## config.mk

```make
export PLATFORM = asap7
export DESIGN_NAME = imu_sample_filter
export DESIGN_NICKNAME = d
export VERILOG_FILES = /design/src/rtl/imu_pkg.sv /design/src/rtl/imu_sample_filter_ema_step.sv /design/src/rtl/imu_sample_filter.sv
export SDC_FILE = /design/constraint.sdc
export NUM_CORES = 1
export LEC_CHECK = 0
export BUFFER_PORTS_ARGS = -buffer_cell BUFx2_ASAP7_75t_R
export CAP_MARGIN = 20
export CORE_AREA = 1 1 27.6 27.8
export CORNER = TC
export DETAILED_ROUTE_END_ITERATION = 6
export DIE_AREA = 0 0 28.6 28.8
export GPL_TIMING_DRIVEN = 0
export SETUP_SLACK_MARGIN = 10.0
export SKIP_CTS_REPAIR_TIMING = 1
export SYNTH_ARGS = -nofsm -noshare
export SYNTH_HDL_FRONTEND = slang
export SYNTH_SLANG_ARGS = --single-unit
```

## constraint.sdc

```tcl
# times in ps, capacitances in fF
create_clock -name clk -period 830 [get_ports clk]
set_clock_uncertainty 15 [all_clocks]
set_input_delay 83 -clock clk [delete_from_list [all_inputs] [get_ports clk]]
set_output_delay 83 -clock clk [all_outputs]
set_load 1 [all_outputs]
```

## src/rtl/imu_pkg.sv

```systemverilog
// Shared definitions for the IMU sample filter.
// Holds the FSM state type, word/axis geometry, axis index constants and the
// byte-slice helpers that map between the 96-bit reader word and 16-bit axes.
// Byte i of a word sits at w[95-8i -: 8]; axis k is {byte 2k+1, byte 2k}.
package imu_pkg;

  localparam int NUM_AXES = 6;
  localparam int AXIS_W   = 16;
  localparam int SAMPLE_W = 96;

  localparam logic [2:0] AX_GX = 3'd0;
  localparam logic [2:0] AX_GY = 3'd1;
  localparam logic [2:0] AX_GZ = 3'd2;
  localparam logic [2:0] AX_AX = 3'd3;
  localparam logic [2:0] AX_AY = 3'd4;
  localparam logic [2:0] AX_AZ = 3'd5;

  typedef enum logic [1:0] {
    IDLE,
    UPDATE,
    PUBLISH
  } state_e;

  // Extract axis k. The byte pair arrives low byte first, so swap it.
  function automatic logic [AXIS_W-1:0] get_axis(input logic [SAMPLE_W-1:0] w,
                                                 input logic [2:0]          k);
    logic [AXIS_W-1:0] pair;
    pair = AXIS_W'(w >> (SAMPLE_W - AXIS_W - AXIS_W * int'(k)));
    return {pair[7:0], pair[15:8]};
  endfunction

  // Return w with axis k replaced by v, using the same little-endian pairing.
  function automatic logic [SAMPLE_W-1:0] put_axis(input logic [SAMPLE_W-1:0] w,
                                                   input logic [2:0]          k,
                                                   input logic [AXIS_W-1:0]   v);
    logic [SAMPLE_W-1:0] ins;
    logic [SAMPLE_W-1:0] mask;
    ins  = SAMPLE_W'({v[7:0], v[15:8]}) << (SAMPLE_W - AXIS_W - AXIS_W * int'(k));
    mask = SAMPLE_W'(16'hFFFF)          << (SAMPLE_W - AXIS_W - AXIS_W * int'(k));
    return (w & ~mask) | ins;
  endfunction

endpackage

```

## src/rtl/imu_sample_filter_ema_step.sv

```systemverilog
// ema_step: combinational single-axis EMA update, shared by all six axes.
//   x       : new raw axis sample (signed Q16.0)
//   acc     : current accumulator (signed Q16.SHIFT)
//   seeded  : 0 -> load x directly, 1 -> acc + ((x<<<SHIFT) - acc) >>> SHIFT
//   acc_new : next accumulator value
module ema_step
  import imu_pkg::*;
#(
  parameter int SHIFT = 2
) (
  input  logic signed [AXIS_W-1:0]       x,
  input  logic signed [AXIS_W+SHIFT-1:0] acc,
  input  logic                           seeded,
  output logic signed [AXIS_W+SHIFT-1:0] acc_new
);

  localparam int ACC_W = AXIS_W + SHIFT;

  logic signed [ACC_W-1:0] x_sh;
  logic signed [ACC_W:0]   diff;
  logic signed [ACC_W-1:0] step;

  assign x_sh = {x, {SHIFT{1'b0}}};

  // One extra bit keeps the full-scale swing (e.g. +max to -min) exact.
  assign diff = {x_sh[ACC_W-1], x_sh} - {acc[ACC_W-1], acc};

  // The shifted step never exceeds the distance between acc and x_sh, so the
  // narrowed step and the sum both stay inside ACC_W bits.
  assign step = ACC_W'(diff >>> SHIFT);

  assign acc_new = seeded ? (acc + step) : x_sh;

endmodule

```

## src/rtl/imu_sample_filter.sv

```systemverilog
// imu_sample_filter: detects new 96-bit IMU sample words, runs a per-axis
// exponential moving average (alpha = 2^-SHIFT) through one shared ema_step,
// and publishes the filtered word in the reader's byte layout.
//   clk        : system clock
//   reset      : asynchronous active-low reset
//   curr_data  : raw sample word from the IMU reader
//   filt_data  : filtered sample word (same packing as curr_data)
//   filt_valid : one-cycle pulse when filt_data updates
//   busy       : high while a sample is being processed
module imu_sample_filter
  import imu_pkg::*;
#(
  parameter int SHIFT = 2,
  parameter int NAXES = NUM_AXES
) (
  input  logic                clk,
  input  logic                reset,
  input  logic [SAMPLE_W-1:0] curr_data,
  output logic [SAMPLE_W-1:0] filt_data,
  output logic                filt_valid,
  output logic                busy
);

  localparam int ACC_W = AXIS_W + SHIFT;

  state_e                  state_q,      state_d;
  logic [SAMPLE_W-1:0]     last_word_q,  last_word_d;
  logic [SAMPLE_W-1:0]     sample_q,     sample_d;
  logic [SAMPLE_W-1:0]     filt_data_q,  filt_data_d;
  logic [2:0]              idx_q,        idx_d;
  logic                    seeded_q,     seeded_d;
  logic                    filt_valid_q, filt_valid_d;
  logic signed [ACC_W-1:0] acc_q [NAXES];
  logic signed [ACC_W-1:0] acc_d [NAXES];

  logic [AXIS_W-1:0]       x_sel;
  logic signed [ACC_W-1:0] acc_sel;
  logic signed [ACC_W-1:0] acc_new;

  // Shared datapath: the axis index steers both operands into one ema_step.
  assign x_sel   = get_axis(sample_q, idx_q);
  assign acc_sel = acc_q[idx_q];

  ema_step #(.SHIFT(SHIFT)) u_ema_step (
    .x       (x_sel),
    .acc     (acc_sel),
    .seeded  (seeded_q),
    .acc_new (acc_new)
  );

  always_comb begin
    // NOTE: every _d starts from its held value so no branch can infer a latch.
    state_d      = state_q;
    last_word_d  = last_word_q;
    sample_d     = sample_q;
    filt_data_d  = filt_data_q;
    idx_d        = idx_q;
    seeded_d     = seeded_q;
    filt_valid_d = 1'b0;
    acc_d        = acc_q;

    case (state_q)
      IDLE: begin
        // A repeated word is treated as no sample; a converged EMA is unchanged.
        if (curr_data != last_word_q) begin
          sample_d    = curr_data;
          last_word_d = curr_data;
          idx_d       = 3'd0;
          state_d     = UPDATE;
        end
      end
      UPDATE: begin
        acc_d[idx_q] = acc_new;
        if (idx_q == 3'(NAXES - 1)) begin
          state_d = PUBLISH;
        end else begin
          idx_d = idx_q + 3'd1;
        end
      end
      PUBLISH: begin
        // Dropping the fraction bits is the arithmetic shift (floor).
        for (int k = 0; k < NAXES; k++) begin
          filt_data_d = put_axis(filt_data_d, 3'(k), acc_q[k][ACC_W-1:SHIFT]);
        end
        filt_valid_d = 1'b1;
        seeded_d     = 1'b1;
        state_d      = IDLE;
      end
      default: state_d = IDLE;
    endcase
  end

  always_ff @(posedge clk or negedge reset) begin
    if (!reset) begin
      state_q      <= IDLE;
      last_word_q  <= '0;
      sample_q     <= '0;
      filt_data_q  <= '0;
      idx_q        <= 3'd0;
      seeded_q     <= 1'b0;
      filt_valid_q <= 1'b0;
      // NOTE: the accumulators are filter state, not a buffer, so they are reset.
      for (int k = 0; k < NAXES; k++) begin
        acc_q[k] <= '0;
      end
    end else begin
      // NOTE: non-blocking here so every flop samples pre-edge values.
      state_q      <= state_d;
      last_word_q  <= last_word_d;
      sample_q     <= sample_d;
      filt_data_q  <= filt_data_d;
      idx_q        <= idx_d;
      seeded_q     <= seeded_d;
      filt_valid_q <= filt_valid_d;
      acc_q        <= acc_d;
    end
  end

  assign filt_data  = filt_data_q;
  assign filt_valid = filt_valid_q;
  assign busy       = (state_q != IDLE);

endmodule
```

== Word level (Yosys, flattened, before mapping) ==
Cells that the tools add are included.

* Add/subtract/negate cells: 4
* Magnitude comparators: 2
* Equality and inequality tests: 7
* Shift operators: 1
* Muxes and demuxes: 14
* Bitwise gates (word level): 7
* Reduce and logical (&&, ||, !) cells: 7

{| class="wikitable"
|+ Operators by type and width
! kind !! number
|-
| 108-bit bitwise mux || 1
|-
| 96-bit != test || 1
|-
| 80-bit by 96-bit bitwise OR with 96-bit output || 1
|-
| 96-bit by 16-bit bitwise OR with 96-bit output || 1
|-
| 96-bit by 32-bit bitwise OR with 96-bit output || 1
|-
| 96-bit by 48-bit bitwise OR with 96-bit output || 1
|-
| 96-bit by 64-bit bitwise OR with 96-bit output || 1
|-
| 96-bit by 80-bit bitwise OR with 96-bit output || 1
|-
| 96-bit by 32-bit >> shifter with 16-bit output || 1
|-
| 18-bit two-way mux || 4
|-
| 18-bit binary-select mux with 3-bit select || 1
|-
| 18-bit demux with 3-bit select || 1
|-
| 18-bit by 18-bit subtractor with 19-bit output || 1
|-
| 18-bit by 17-bit adder with 18-bit output || 1
|-
| 7-bit by 7-bit subtractor with 8-bit output, first input constant || 1
|-
| 3-bit two-way mux || 2
|-
| 2-bit != test, second input constant || 3
|-
| 3-bit one-hot mux with 2 select lines || 1
|-
| 4-bit >= comparator, second input constant || 1
|-
| 4-bit by 1-bit < comparator with 1-bit output, second input constant || 1
|-
| 2-bit two-way mux || 2
|-
| 3-bit inverter with 4-bit output || 1
|-
| 2-bit one-hot mux with 2 select lines || 1
|-
| 2-bit AND reduction || 2
|-
| 9 further kinds || 10
|}

* Flip-flop bits (word level): 307
* Input port bits: 98
* Output and inout bits: 98
* Word-level logic and storage cells: 54

== Longest topological paths before layout ==
Gate-level depths: netlist of the first run.

* Depth after elaboration: 8
* Gate-level depth with buffers: 22
* Gate-level depth less buffers: 19

== Hierarchy ==
From an unflattened synthesis of the first run, not the netlist that was laid out.

* Cells, all modules: 2013
* Area, all modules: 280.957 um^2

{| class="wikitable"
|+ By module, submodules not included
! module !! times used !! cells an instance !! area each (um^2) !! sequential area each (um^2)
|-
| imu_sample_filter || 1 || 1596 || 234.709 || 116.378
|-
| ema_step || 1 || 417 || 46.248 || 0.000
|}

== Worst setup path before layout of the first run ==
OpenSTA, ideal clock, no wires.

* Kind: reg-to-reg
* Start: register idx_q[0]
* End: register acc_q[16] (netlist bit)
* Setup time: 27.8 ps
* Arrival time: 628.8 ps
* Setup slack: 158.4 ps
* Cell stages (with the launch flop): 21
* Path buffers: 2
* Clock period less this slack: 671.6 ps
* Cells stage by stage: DFFASRHQNx1 -> BUFx6f -> AND2x4 -> BUFx4f -> OA211x2 -> AOI221x1 -> OR2x2 -> AND2x2 -> XNOR2x2 -> FAx1 -> FAx1 -> INVx1 -> FAx1 -> MAJx2 -> AND2x2 -> OA31x2 -> OR5x1 -> AO211x2 -> AO21x1 -> AO31x2 -> OAI21x1

* Longest elaborated chain between the ends: 8
* Elaborated cells on any way between the ends: 15
* Classes of those cells: add/sub (3); order compare (2); shift (1); mux (7); bitwise (1); reduce/logical (1)

{| class="wikitable"
|+ Ends and longest elaborated chain
! what !! line !! text
|-
| from (decl) || imu_sample_filter.sv:30 || <nowiki>logic [2:0] idx_q, idx_d;</nowiki>
|-
| from (signal assigned) || imu_sample_filter.sv:112 || <nowiki>idx_q <= idx_d;</nowiki>
|-
| parallel branches: the longest is 7 deep, another holds 18-bit by 18-bit subtractor with 19-bit output || -- ||
|-
| 108-bit bitwise mux * || imu_sample_filter.sv:73 || <nowiki>acc_d[idx_q] = acc_new;</nowiki>
|-
| to (signal, indexed assignment) || imu_sample_filter.sv:104 || <nowiki>acc_q[k] <= '0;</nowiki>
|-
| to (signal assigned) || imu_sample_filter.sv:115 || <nowiki>acc_q <= acc_d;</nowiki>
|-
| to (decl) || imu_sample_filter.sv:33 || <nowiki>logic signed [ACC_W-1:0] acc_q [NAXES];</nowiki>
|}

Every way passes the cells marked *. The select of a mux whose other input is x is not followed.
A chain may end at the register's enable or synchronous reset.

== Final worst setup path of the first run ==
* Start: register idx_q[0]
* End: register acc_q[52] (netlist bit)

Same word-level chain as after synthesis.

==> metrics.cfg, run 1 <==
[floorplanning]
initial_core_util=0.399
core_um2=703
rows=98
ios=196
die_height_um=28.8
die_w_um=28.6
dieArea_um2=824

[worst_setup_path]
rr_worst_depth=20
cpMostUsedCell=FAx1
slowest_delay_ps=60
r2r_slack_ps=59
crit_arrival_ps=824
crit_slowest_cell=OR5x1
critPathMaxFanout=10
r2r-start=idx_q[0]
cp-end-kind=flip-flop
cp.required_ps=883
rr_endpoint=acc_q[52]
critPathLaunchType=flip-flop
path_class=reg2reg
crit_chain=BUFx6f -> INVx4 -> AND2x4 -> BUFx2 -> AOI221x1 -> OR3x1 -> AO21x1 -> XNOR2x2 -> FAx1 -> FAx1 -> INVx1 -> FAx1 -> MAJx2 -> AND2x2 -> OA31x2 -> OR5x1 -> AO211x2 -> AO21x1 -> AO31x2 -> OAI21x1

[worst_hold_path]
hold_class=in2async

[route]
wirelength_mm=8.66
dr.pass1.iters=4
drt_iter0_drc=596
avgRoutedWirePerCell_um=3.06
drc=0
ant_nets=0
routed_via_density=7.74
vias=21900

[clock_network]
cts_tree=done
cts_buffers=19
cts_max_level=1
clk_latency_ps=93
clockBufferDepth=3
clkTransAtPathRegs_ps=16
cts_num_sinks=307
root_buffer=BUFx8

[finish]
nNetsFinal=2674
fill_cells=3686
final_common_cell=BUFx2
drive_above_1_share=0.396
fin_util=0.470
fin_cells=2832
syn2layout_area_growth_pct=17.8
diodes=0
mostFrequentLayoutCells=378 x BUFx2, 307 x DFFASRHQNx1, 307 x TIEHIx1
final_cell_area_um2=330

[synthesis]
syn_area_um2=280
synth-warning-count=1
yosysSeqAreaShare=0.415
syn_inst=1966
async_flop_share=1.00
avgSynthCellArea_um2=0.143
synth_flop_cell=DFFASRHQNx1
synth_cell_type_count=54
ys_ff_latch=307

[sta]
finalHoldViolCount=0
fmax_mhz=1300
relSlewSlack=0.320
postLayoutSetupSlackWorst_ps=59.2
setup_viol=0
worst_pin_slew_ps=218
drv_slew=0
fin_crit_sh=0.929
tns_ps=0
rsz0062_at_grt=false
timing.hold.ws_ps=3.74
layout_min_cycle_time_ps=771

[place]
dp_slack_ps=77.6
port_buffers=195
dpl.cell_count=2716
gp_congestion=0.657
placed_area_um2=316
place_hpwl_mm=6.71

[power_and_ir_drop]
p_per_area_nw_per_um2=8020
cell_internal_pwr_mw=1.55
pwr-share-comb=0.587
p_sw_mw=1.10
switching_share=0.416
peakVddDrop_mv=3.74
power_frac_seq=0.285
power_mw=2.65
p_leak_nw=227
pwr-share-clk=0.128

[run_status]
run_status=finished clean

[flow_run]
maxCapViolCount=0

[grt]
grt_pass1_vias=18400
track_usage=0.122
grt.overflow.total=0
grt_pass1_wl_mm=12.1
grt_max_degree=85

[worst max-delay path: cells and delay by family (launching register included)]
family | cells | cell delay [ps]
AND/OR/NAND/NOR | 4 | 164
XOR/XNOR | 1 | 33
flip-flops | 1 | 60
AO/OA/AOI/OAI | 7 | 218
adder cells (fa/ha/maj) | 4 | 126
buffers and inverters | 4 | 111
[layout make-up]
type	count	area (um2)	share of cell area
sequential	307	116	0.353
inverter	198	8.72	0.0264
clock inverter	8	0.991	0.00300
buffer	119	9.43	0.0286
timing repair buffer	280	21.6	0.0655
tap	246	7.17	0.0217
tie	307	13.4	0.0407
multi-input combinational	1341	146	0.441
clock buffer	26	6.66	0.0202
[cell usage after synthesis (5+ instances only)]
cell type,instances,area share
AOI22x1,8,0.0042
BUFx6f,7,0.0036
NOR2x1,79,0.025
OA21x2,241,0.088
AOI221x1,11,0.0080
NOR3x1,8,0.0046
XOR2x2,9,0.0052
AO211x2,10,0.0083
OR2x2,29,0.0091
AO22x1,5,0.0023
BUFx2,99,0.026
OAI21x1,49,0.020
BUFx3,11,0.0034
AND2x2,95,0.030
OR5x1,14,0.0058
INVx1,196,0.031
DFFASRHQNx1,307,0.42
OAI22x1,9,0.0047
AOI211x1,5,0.0031
NAND2x1,233,0.073
AND3x1,20,0.0062
OR3x1,78,0.024
OA211x2,34,0.014
XNOR2x2,119,0.068
AO21x1,142,0.044
AOI21x1,21,0.0087
AND4x1,9,0.0033
MAJx2,21,0.0098
OR4x1,18,0.0066
AO221x1,25,0.013
AO31x2,8,0.0067
AO32x1,6,0.0025
OA31x2,7,0.0055
[how the worst max path moves through the flow]
stage | start | to | slack, ps | cells after the start
floorplan | idx_q[0] | acc_q[16] | 158 | 20
global placement | idx_q[0] | acc_q[88] | 81 | 20
detailed placement | idx_q[0] | acc_q[88] | 78 | 20
CTS | idx_q[0] | acc_q[88] | 74 | 20
global route | idx_q[0] | acc_q[88] | 48 | 20
finish | idx_q[0] | acc_q[52] | 59 | 20
[kinds of logic after synthesis]
| group | after synthesis | synth area share |
|---|---|---|
| flip-flops | 307 | 0.415 |
| XOR/XNOR | 132 | 0.0757 |
| AO/OA/AOI/OAI | 590 | 0.239 |
| buffers and inverters | 317 | 0.0648 |
| AND/OR/NAND/NOR | 595 | 0.193 |
| adder cells (fa/ha/maj) | 24 | 0.0120 |
| other | 1 | 0.000156 |
[registers in the layout (all words and copies together) (netlist names)]
signal	count
filt_data	96
acc_q	108
filt_valid	1
sample_q	96
seeded_q	1
idx_q	3
state_q	2
[power groups by stage]
stage          combinational (mW)  sequential (mW)  clock (mW)
2_1_floorplan                1.21            0.743           0
3_3_place_gp                 1.52            0.767           0
3_5_place_dp                 1.53            0.763           0
4_1_cts                      1.54            0.753       0.342
5_1_grt                      1.61            0.761       0.354
6_report                     1.55            0.754       0.340
[layer usage]
metal	GRT usage	vias up	routed length (um)
M7	0	-	0
M6	0	0	0
M5	0.0269	2	267
M4	0.0231	181	857
M3	0.258	1620	4400
M2	0.285	12600	3140
M1	-	7500	-
Power figures use the tool's default switching activity.
==> run 2: changes to the inputs <==
Settings changed: BUFFER_PORTS_ARGS -buffer_cell BUFx2_ASAP7_75t_R to -buffer_cell BUFx3_ASAP7_75t_R.
==> run 2 against run 1 <==
Core utilization rose by 0.47 points. Critical path type unchanged. Non-clock buffer count rose by 16. Critical endpoint unchanged. Combinational power rose by 3%. Maximum frequency rose by 0.65%. Final cell count rose by 0.53%. Sequential share of layout area fell by 0.35 points. Largest power group unchanged. Final area rose by 1.0%.
==> metrics.cfg, run 2 (synthesis results as in run 1) <==
[place]
placed_area_um2=319
port_buffers=195
dp_slack_ps=78.8
gp_congestion=0.656
dpl.cell_count=2715
place_hpwl_mm=6.70

[route]
avgRoutedWirePerCell_um=3.04
drt_iter0_drc=460
ant_nets=0
vias=22000
routed_via_density=7.74
dr.pass1.iters=6
wirelength_mm=8.65
drc=0

[clock_network]
clkTransAtPathRegs_ps=17
cts_num_sinks=307
root_buffer=BUFx8
cts_tree=done
cts_buffers=19
clockBufferDepth=3
clk_latency_ps=95
cts_max_level=1

[worst_setup_path]
crit_slowest_cell=DFFASRHQNx1
crit_chain=BUFx6f -> INVx4 -> AND2x4 -> BUFx2 -> AOI221x1 -> OR3x1 -> AO21x1 -> XNOR2x2 -> FAx1 -> FAx1 -> INVx1 -> FAx1 -> MAJx2 -> AND2x2 -> OA31x2 -> OR5x1 -> AO211x2 -> AO21x1 -> AO31x2 -> OAI21x1
rr_worst_depth=20
cp_num_buf_inv=4
critPathLaunchType=flip-flop
cp_top_family=compound AO/OA/AOI/OAI gates
critPathMaxFanout=10
rr_endpoint=acc_q[52]
cp-end-kind=flip-flop
crit_arrival_ps=819
r2r-start=idx_q[0]
cpMostUsedCell=FAx1
r2r_slack_ps=64
slowest_delay_ps=60
cp.required_ps=883
path_class=reg2reg

[sta]
timing.hold.ws_ps=11.2
relSlewSlack=0.0574
postLayoutSetupSlackWorst_ps=64.1
drv_slew=0
finalHoldViolCount=0
rsz0062_at_grt=false
layout_min_cycle_time_ps=766
tns_ps=0
fin_crit_sh=0.923
setup_viol=0
worst_pin_slew_ps=302
fmax_mhz=1310

[floorplanning]
initial_core_util=0.399
dieArea_um2=824
die_height_um=28.8
core_um2=703
rows=98
ios=196
die_w_um=28.6

[power_and_ir_drop]
p_per_area_nw_per_um2=8030
peakVddDrop_mv=3.65
power_mw=2.68
p_leak_nw=234

[finish]
fin_util=0.474
drive_above_1_share=0.399
syn2layout_area_growth_pct=19.0
top_register=acc_q
mostFrequentLayoutCells=307 x DFFASRHQNx1, 307 x TIEHIx1, 241 x OA21x2
nNetsFinal=2690
largest_register_ffs=108
fin_cells=2847
diodes=0
fill_cells=3560
final_cell_area_um2=333

[grt]
grt_pass1_vias=18500
grt_max_degree=105
grt_pass1_wl_mm=12.1
grt.overflow.total=0
track_usage=0.122

[run_status]
run_status=finished clean

[worst_hold_path]
hold_class=in2async

[flow_run]
maxCapViolCount=0

run 2: how the worst max path moves through the flow:
stage                   from   endpoint  slack, ps  cells past startpoint
finish              idx_q[0]  acc_q[52]         64                     20
detailed placement  idx_q[0]  acc_q[88]         79                     20
global route        idx_q[0]  acc_q[52]         55                     20
CTS                 idx_q[0]  acc_q[52]         79                     20
floorplan           idx_q[0]  acc_q[16]        158                     20
global placement    idx_q[0]  acc_q[88]         82                     20
run 2: cell type report:
class                      count  area [um2]  area share
inverter                     198        8.72      0.0262
sequential                   307         116       0.349
clock inverter                 7       0.598     0.00179
tie                          307        13.4      0.0403
clock buffer                  26        6.71      0.0201
tap                          246        7.17      0.0215
buffer                       119        9.43      0.0283
timing repair buffer         296        25.3      0.0758
multi-input combinational   1341         146       0.437
run 2: routing by layer:
layer	wire length (um)	global-route usage	vias up
M2	3120	0.281	12700
M5	297	0.0284	0
M7	0	0	-
M1	-	-	7533
M4	848	0.0259	188
M3	4390	0.259	1615
M6	0	0	0
run 2: power by group:
group	internal [mW]	total (mW)	leakage [nW]	switching, mW
registers	0.650	0.755	55.3	0.105
logic	0.752	1.59	168	0.836
clock network	0.172	0.333	11.0	0.161
total	1.57	2.68	234	1.10
run 2: worst register-to-register path, stage by stage, from the launching register on:
cell and delay [ps]:
DFFASRHQNx1 60, BUFx6f 29, INVx4 22, AND2x4 30
BUFx2 42, AOI221x1 51, OR3x1 53, AO21x1 35
XNOR2x2 34, FAx1 30, FAx1 31, INVx1 21
FAx1 27, MAJx2 37, AND2x2 22, OA31x2 24
OR5x1 60, AO211x2 32, AO21x1 24, AO31x2 36
OAI21x1 26
==> run 3: changes to the inputs <==
Settings changed: CORE_AREA 1 1 27.6 27.8 to 1 1 32.2 32.4, DIE_AREA 0 0 28.6 28.8 to 0 0 33.2 33.4.
==> run 3 against run 2 <==
Routed wire length is 2.3% higher. Sequential cell count did not move. First-iteration DRC count increased by 17%. Largest cell class unchanged.
==> metrics.cfg, run 3 (synthesis results as in run 1) <==
[finish]
mostFrequentLayoutCells=307 x DFFASRHQNx1, 307 x TIEHIx1, 241 x OA21x2
diodes=0
final_cell_area_um2=335
multi_input_area_um2=146
regArea_um2=116
drive_above_1_share=0.399
top_register=acc_q
fill_cells=4694
syn2layout_area_growth_pct=19.6
largest_register_ffs=108
nNetsFinal=2689
fin_cells=2892

[floorplanning]
ios=196
core_um2=976
die_w_um=33.2
dieArea_um2=1110
initial_core_util=0.287
rows=116
die_height_um=33.4

[power_and_ir_drop]
p_per_area_nw_per_um2=8020
peakVddDrop_mv=3.91
p_leak_nw=235
power_mw=2.69

[route]
dr.max_layer_used=M7
vias=21700
wl_m2_mm=3.55
routed_via_density=7.51
wl_m3_mm=4.13
drc=0
drt_iter0_drc=539
wl_m4_um=908
wirelength_mm=8.85
ant_nets=0
dr.pass1.iters=6
avgRoutedWirePerCell_um=3.06

[worst_setup_path]
cp.required_ps=884
slowest_delay_ps=75
rr_endpoint=acc_q[104]
critPathLaunchType=flip-flop
rr_worst_depth=20
startpoint=idx_q[0]
crit_arrival_ps=853
crit_slowest_cell=AOI221x1
cp-endpoint=acc_q[104]
critPathMaxFanout=10
r2r-start=idx_q[0]
cpMostUsedCell=FAx1
r2r_slack_ps=32
cp-end-kind=flip-flop
crit_chain=BUFx6f -> INVx4 -> AND2x4 -> BUFx2 -> AOI221x1 -> OR2x2 -> AND2x2 -> XNOR2x2 -> FAx1 -> FAx1 -> INVx1 -> FAx1 -> MAJx2 -> NAND2x1 -> AO32x1 -> AO31x2 -> AO221x1 -> XNOR2x2 -> AO21x1 -> OA21x2
path_class=reg2reg

[place]
dp_slack_ps=47.3
placed_area_um2=321
port_buffers=195
gp_congestion=0.611
place_hpwl_mm=6.88
dpl.cell_count=2761

[clock_network]
cts_max_level=1
clockBufferDepth=3
cts_tree=done
cts_buffers=19
root_buffer=BUFx8
clk_latency_ps=97
cts_num_sinks=307
clkTransAtPathRegs_ps=18

[sta]
tns_ps=0
relSlewSlack=0.288
fin_crit_sh=0.962
layout_min_cycle_time_ps=798
finalHoldViolCount=0
rsz0062_at_grt=false
drv_slew=0
setup_viol=0
worst_pin_slew_ps=228
fmax_mhz=1250
postLayoutSetupSlackWorst_ps=31.6

[worst_hold_path]
hold_class=in2reg
min_delay_path_depth=3

[grt]
grt_pass1_wl_mm=12.2
grt_max_degree=117
grt.overflow.total=0
grt_pass1_vias=17800
track_usage=0.0918

[run_status]
run_status=finished clean

[flow_run]
maxCapViolCount=0

## run 3: cell count changes in the layout (fill, tap and decap cells not counted)
cell    before  now
BUFx24       2    3
BUFx2      200  199
INVx4        2    3
BUFx8        7    9
INVx3        5    2
## run 3: cell type report
| type | instances | share of cell area |
|---|---|---|
| clock inverters | 5 | 0.00139 |
| inverters | 198 | 0.0260 |
| flip-flops and latches | 307 | 0.347 |
| repair buffers | 295 | 0.0762 |
| clock buffers | 29 | 0.0213 |
| multi-input cells | 1341 | 0.435 |
| well taps | 291 | 0.0253 |
| tie cells | 307 | 0.0401 |
| plain buffers | 119 | 0.0281 |
## run 3: where the power goes
part / total (mW) / internal (mW) / leakage (nW) / switching (mW)
Sequential: 0.754 / 0.650 / 55.3 / 0.104
Combinational: 1.60 / 0.753 / 168 / 0.842
Clock: 0.341 / 0.180 / 11.4 / 0.161
Total: 2.69 / 1.58 / 235 / 1.11
## run 3: per-layer routing
| layer | vias to the layer above | track usage |
|---|---|---|
| M4 | 143 | 0.0226 |
| M6 | 2 | 0 |
| M7 | - | 0 |
| M5 | 4 | 0.0172 |
| M3 | 1475 | 0.179 |
| M2 | 12600 | 0.230 |
| M1 | 7531 | - |
## run 3: critical path, delay by kind of cell, from the launching register on
| family | cells | cell delay, ps |
|---|---|---|
| fa+ha+maj | 4 | 134 |
| buf+inv | 4 | 113 |
| xor+xnor | 2 | 62 |
| simple gates | 4 | 120 |
| compound gates | 6 | 253 |
| flops | 1 | 61 |
## run 3: worst min path at each step
stage                              from      endpoint  slack [ps]
after global placement        acc_q[65]     acc_q[65]          42
final                     curr_data[36]  sample_q[36]          11
after floorplan               acc_q[65]     acc_q[65]          40
after global routing      curr_data[71]  sample_q[71]           6
after detailed placement      acc_q[65]     acc_q[65]          42
after CTS                 curr_data[36]  sample_q[36]         -10
## run 3: metrics by stage
| step | util | hold slack (ps) |
|---|---|---|
| 4_1_cts | 0.336 | -10.3 |
| 5_1_grt | 0.344 | 6.12 |
| 3_3_place_gp | 0.327 | 41.8 |
| 6_report | 0.344 | 11.0 |
| 3_5_place_dp | 0.329 | 42.3 |
| 2_1_floorplan | - | 40.2 |
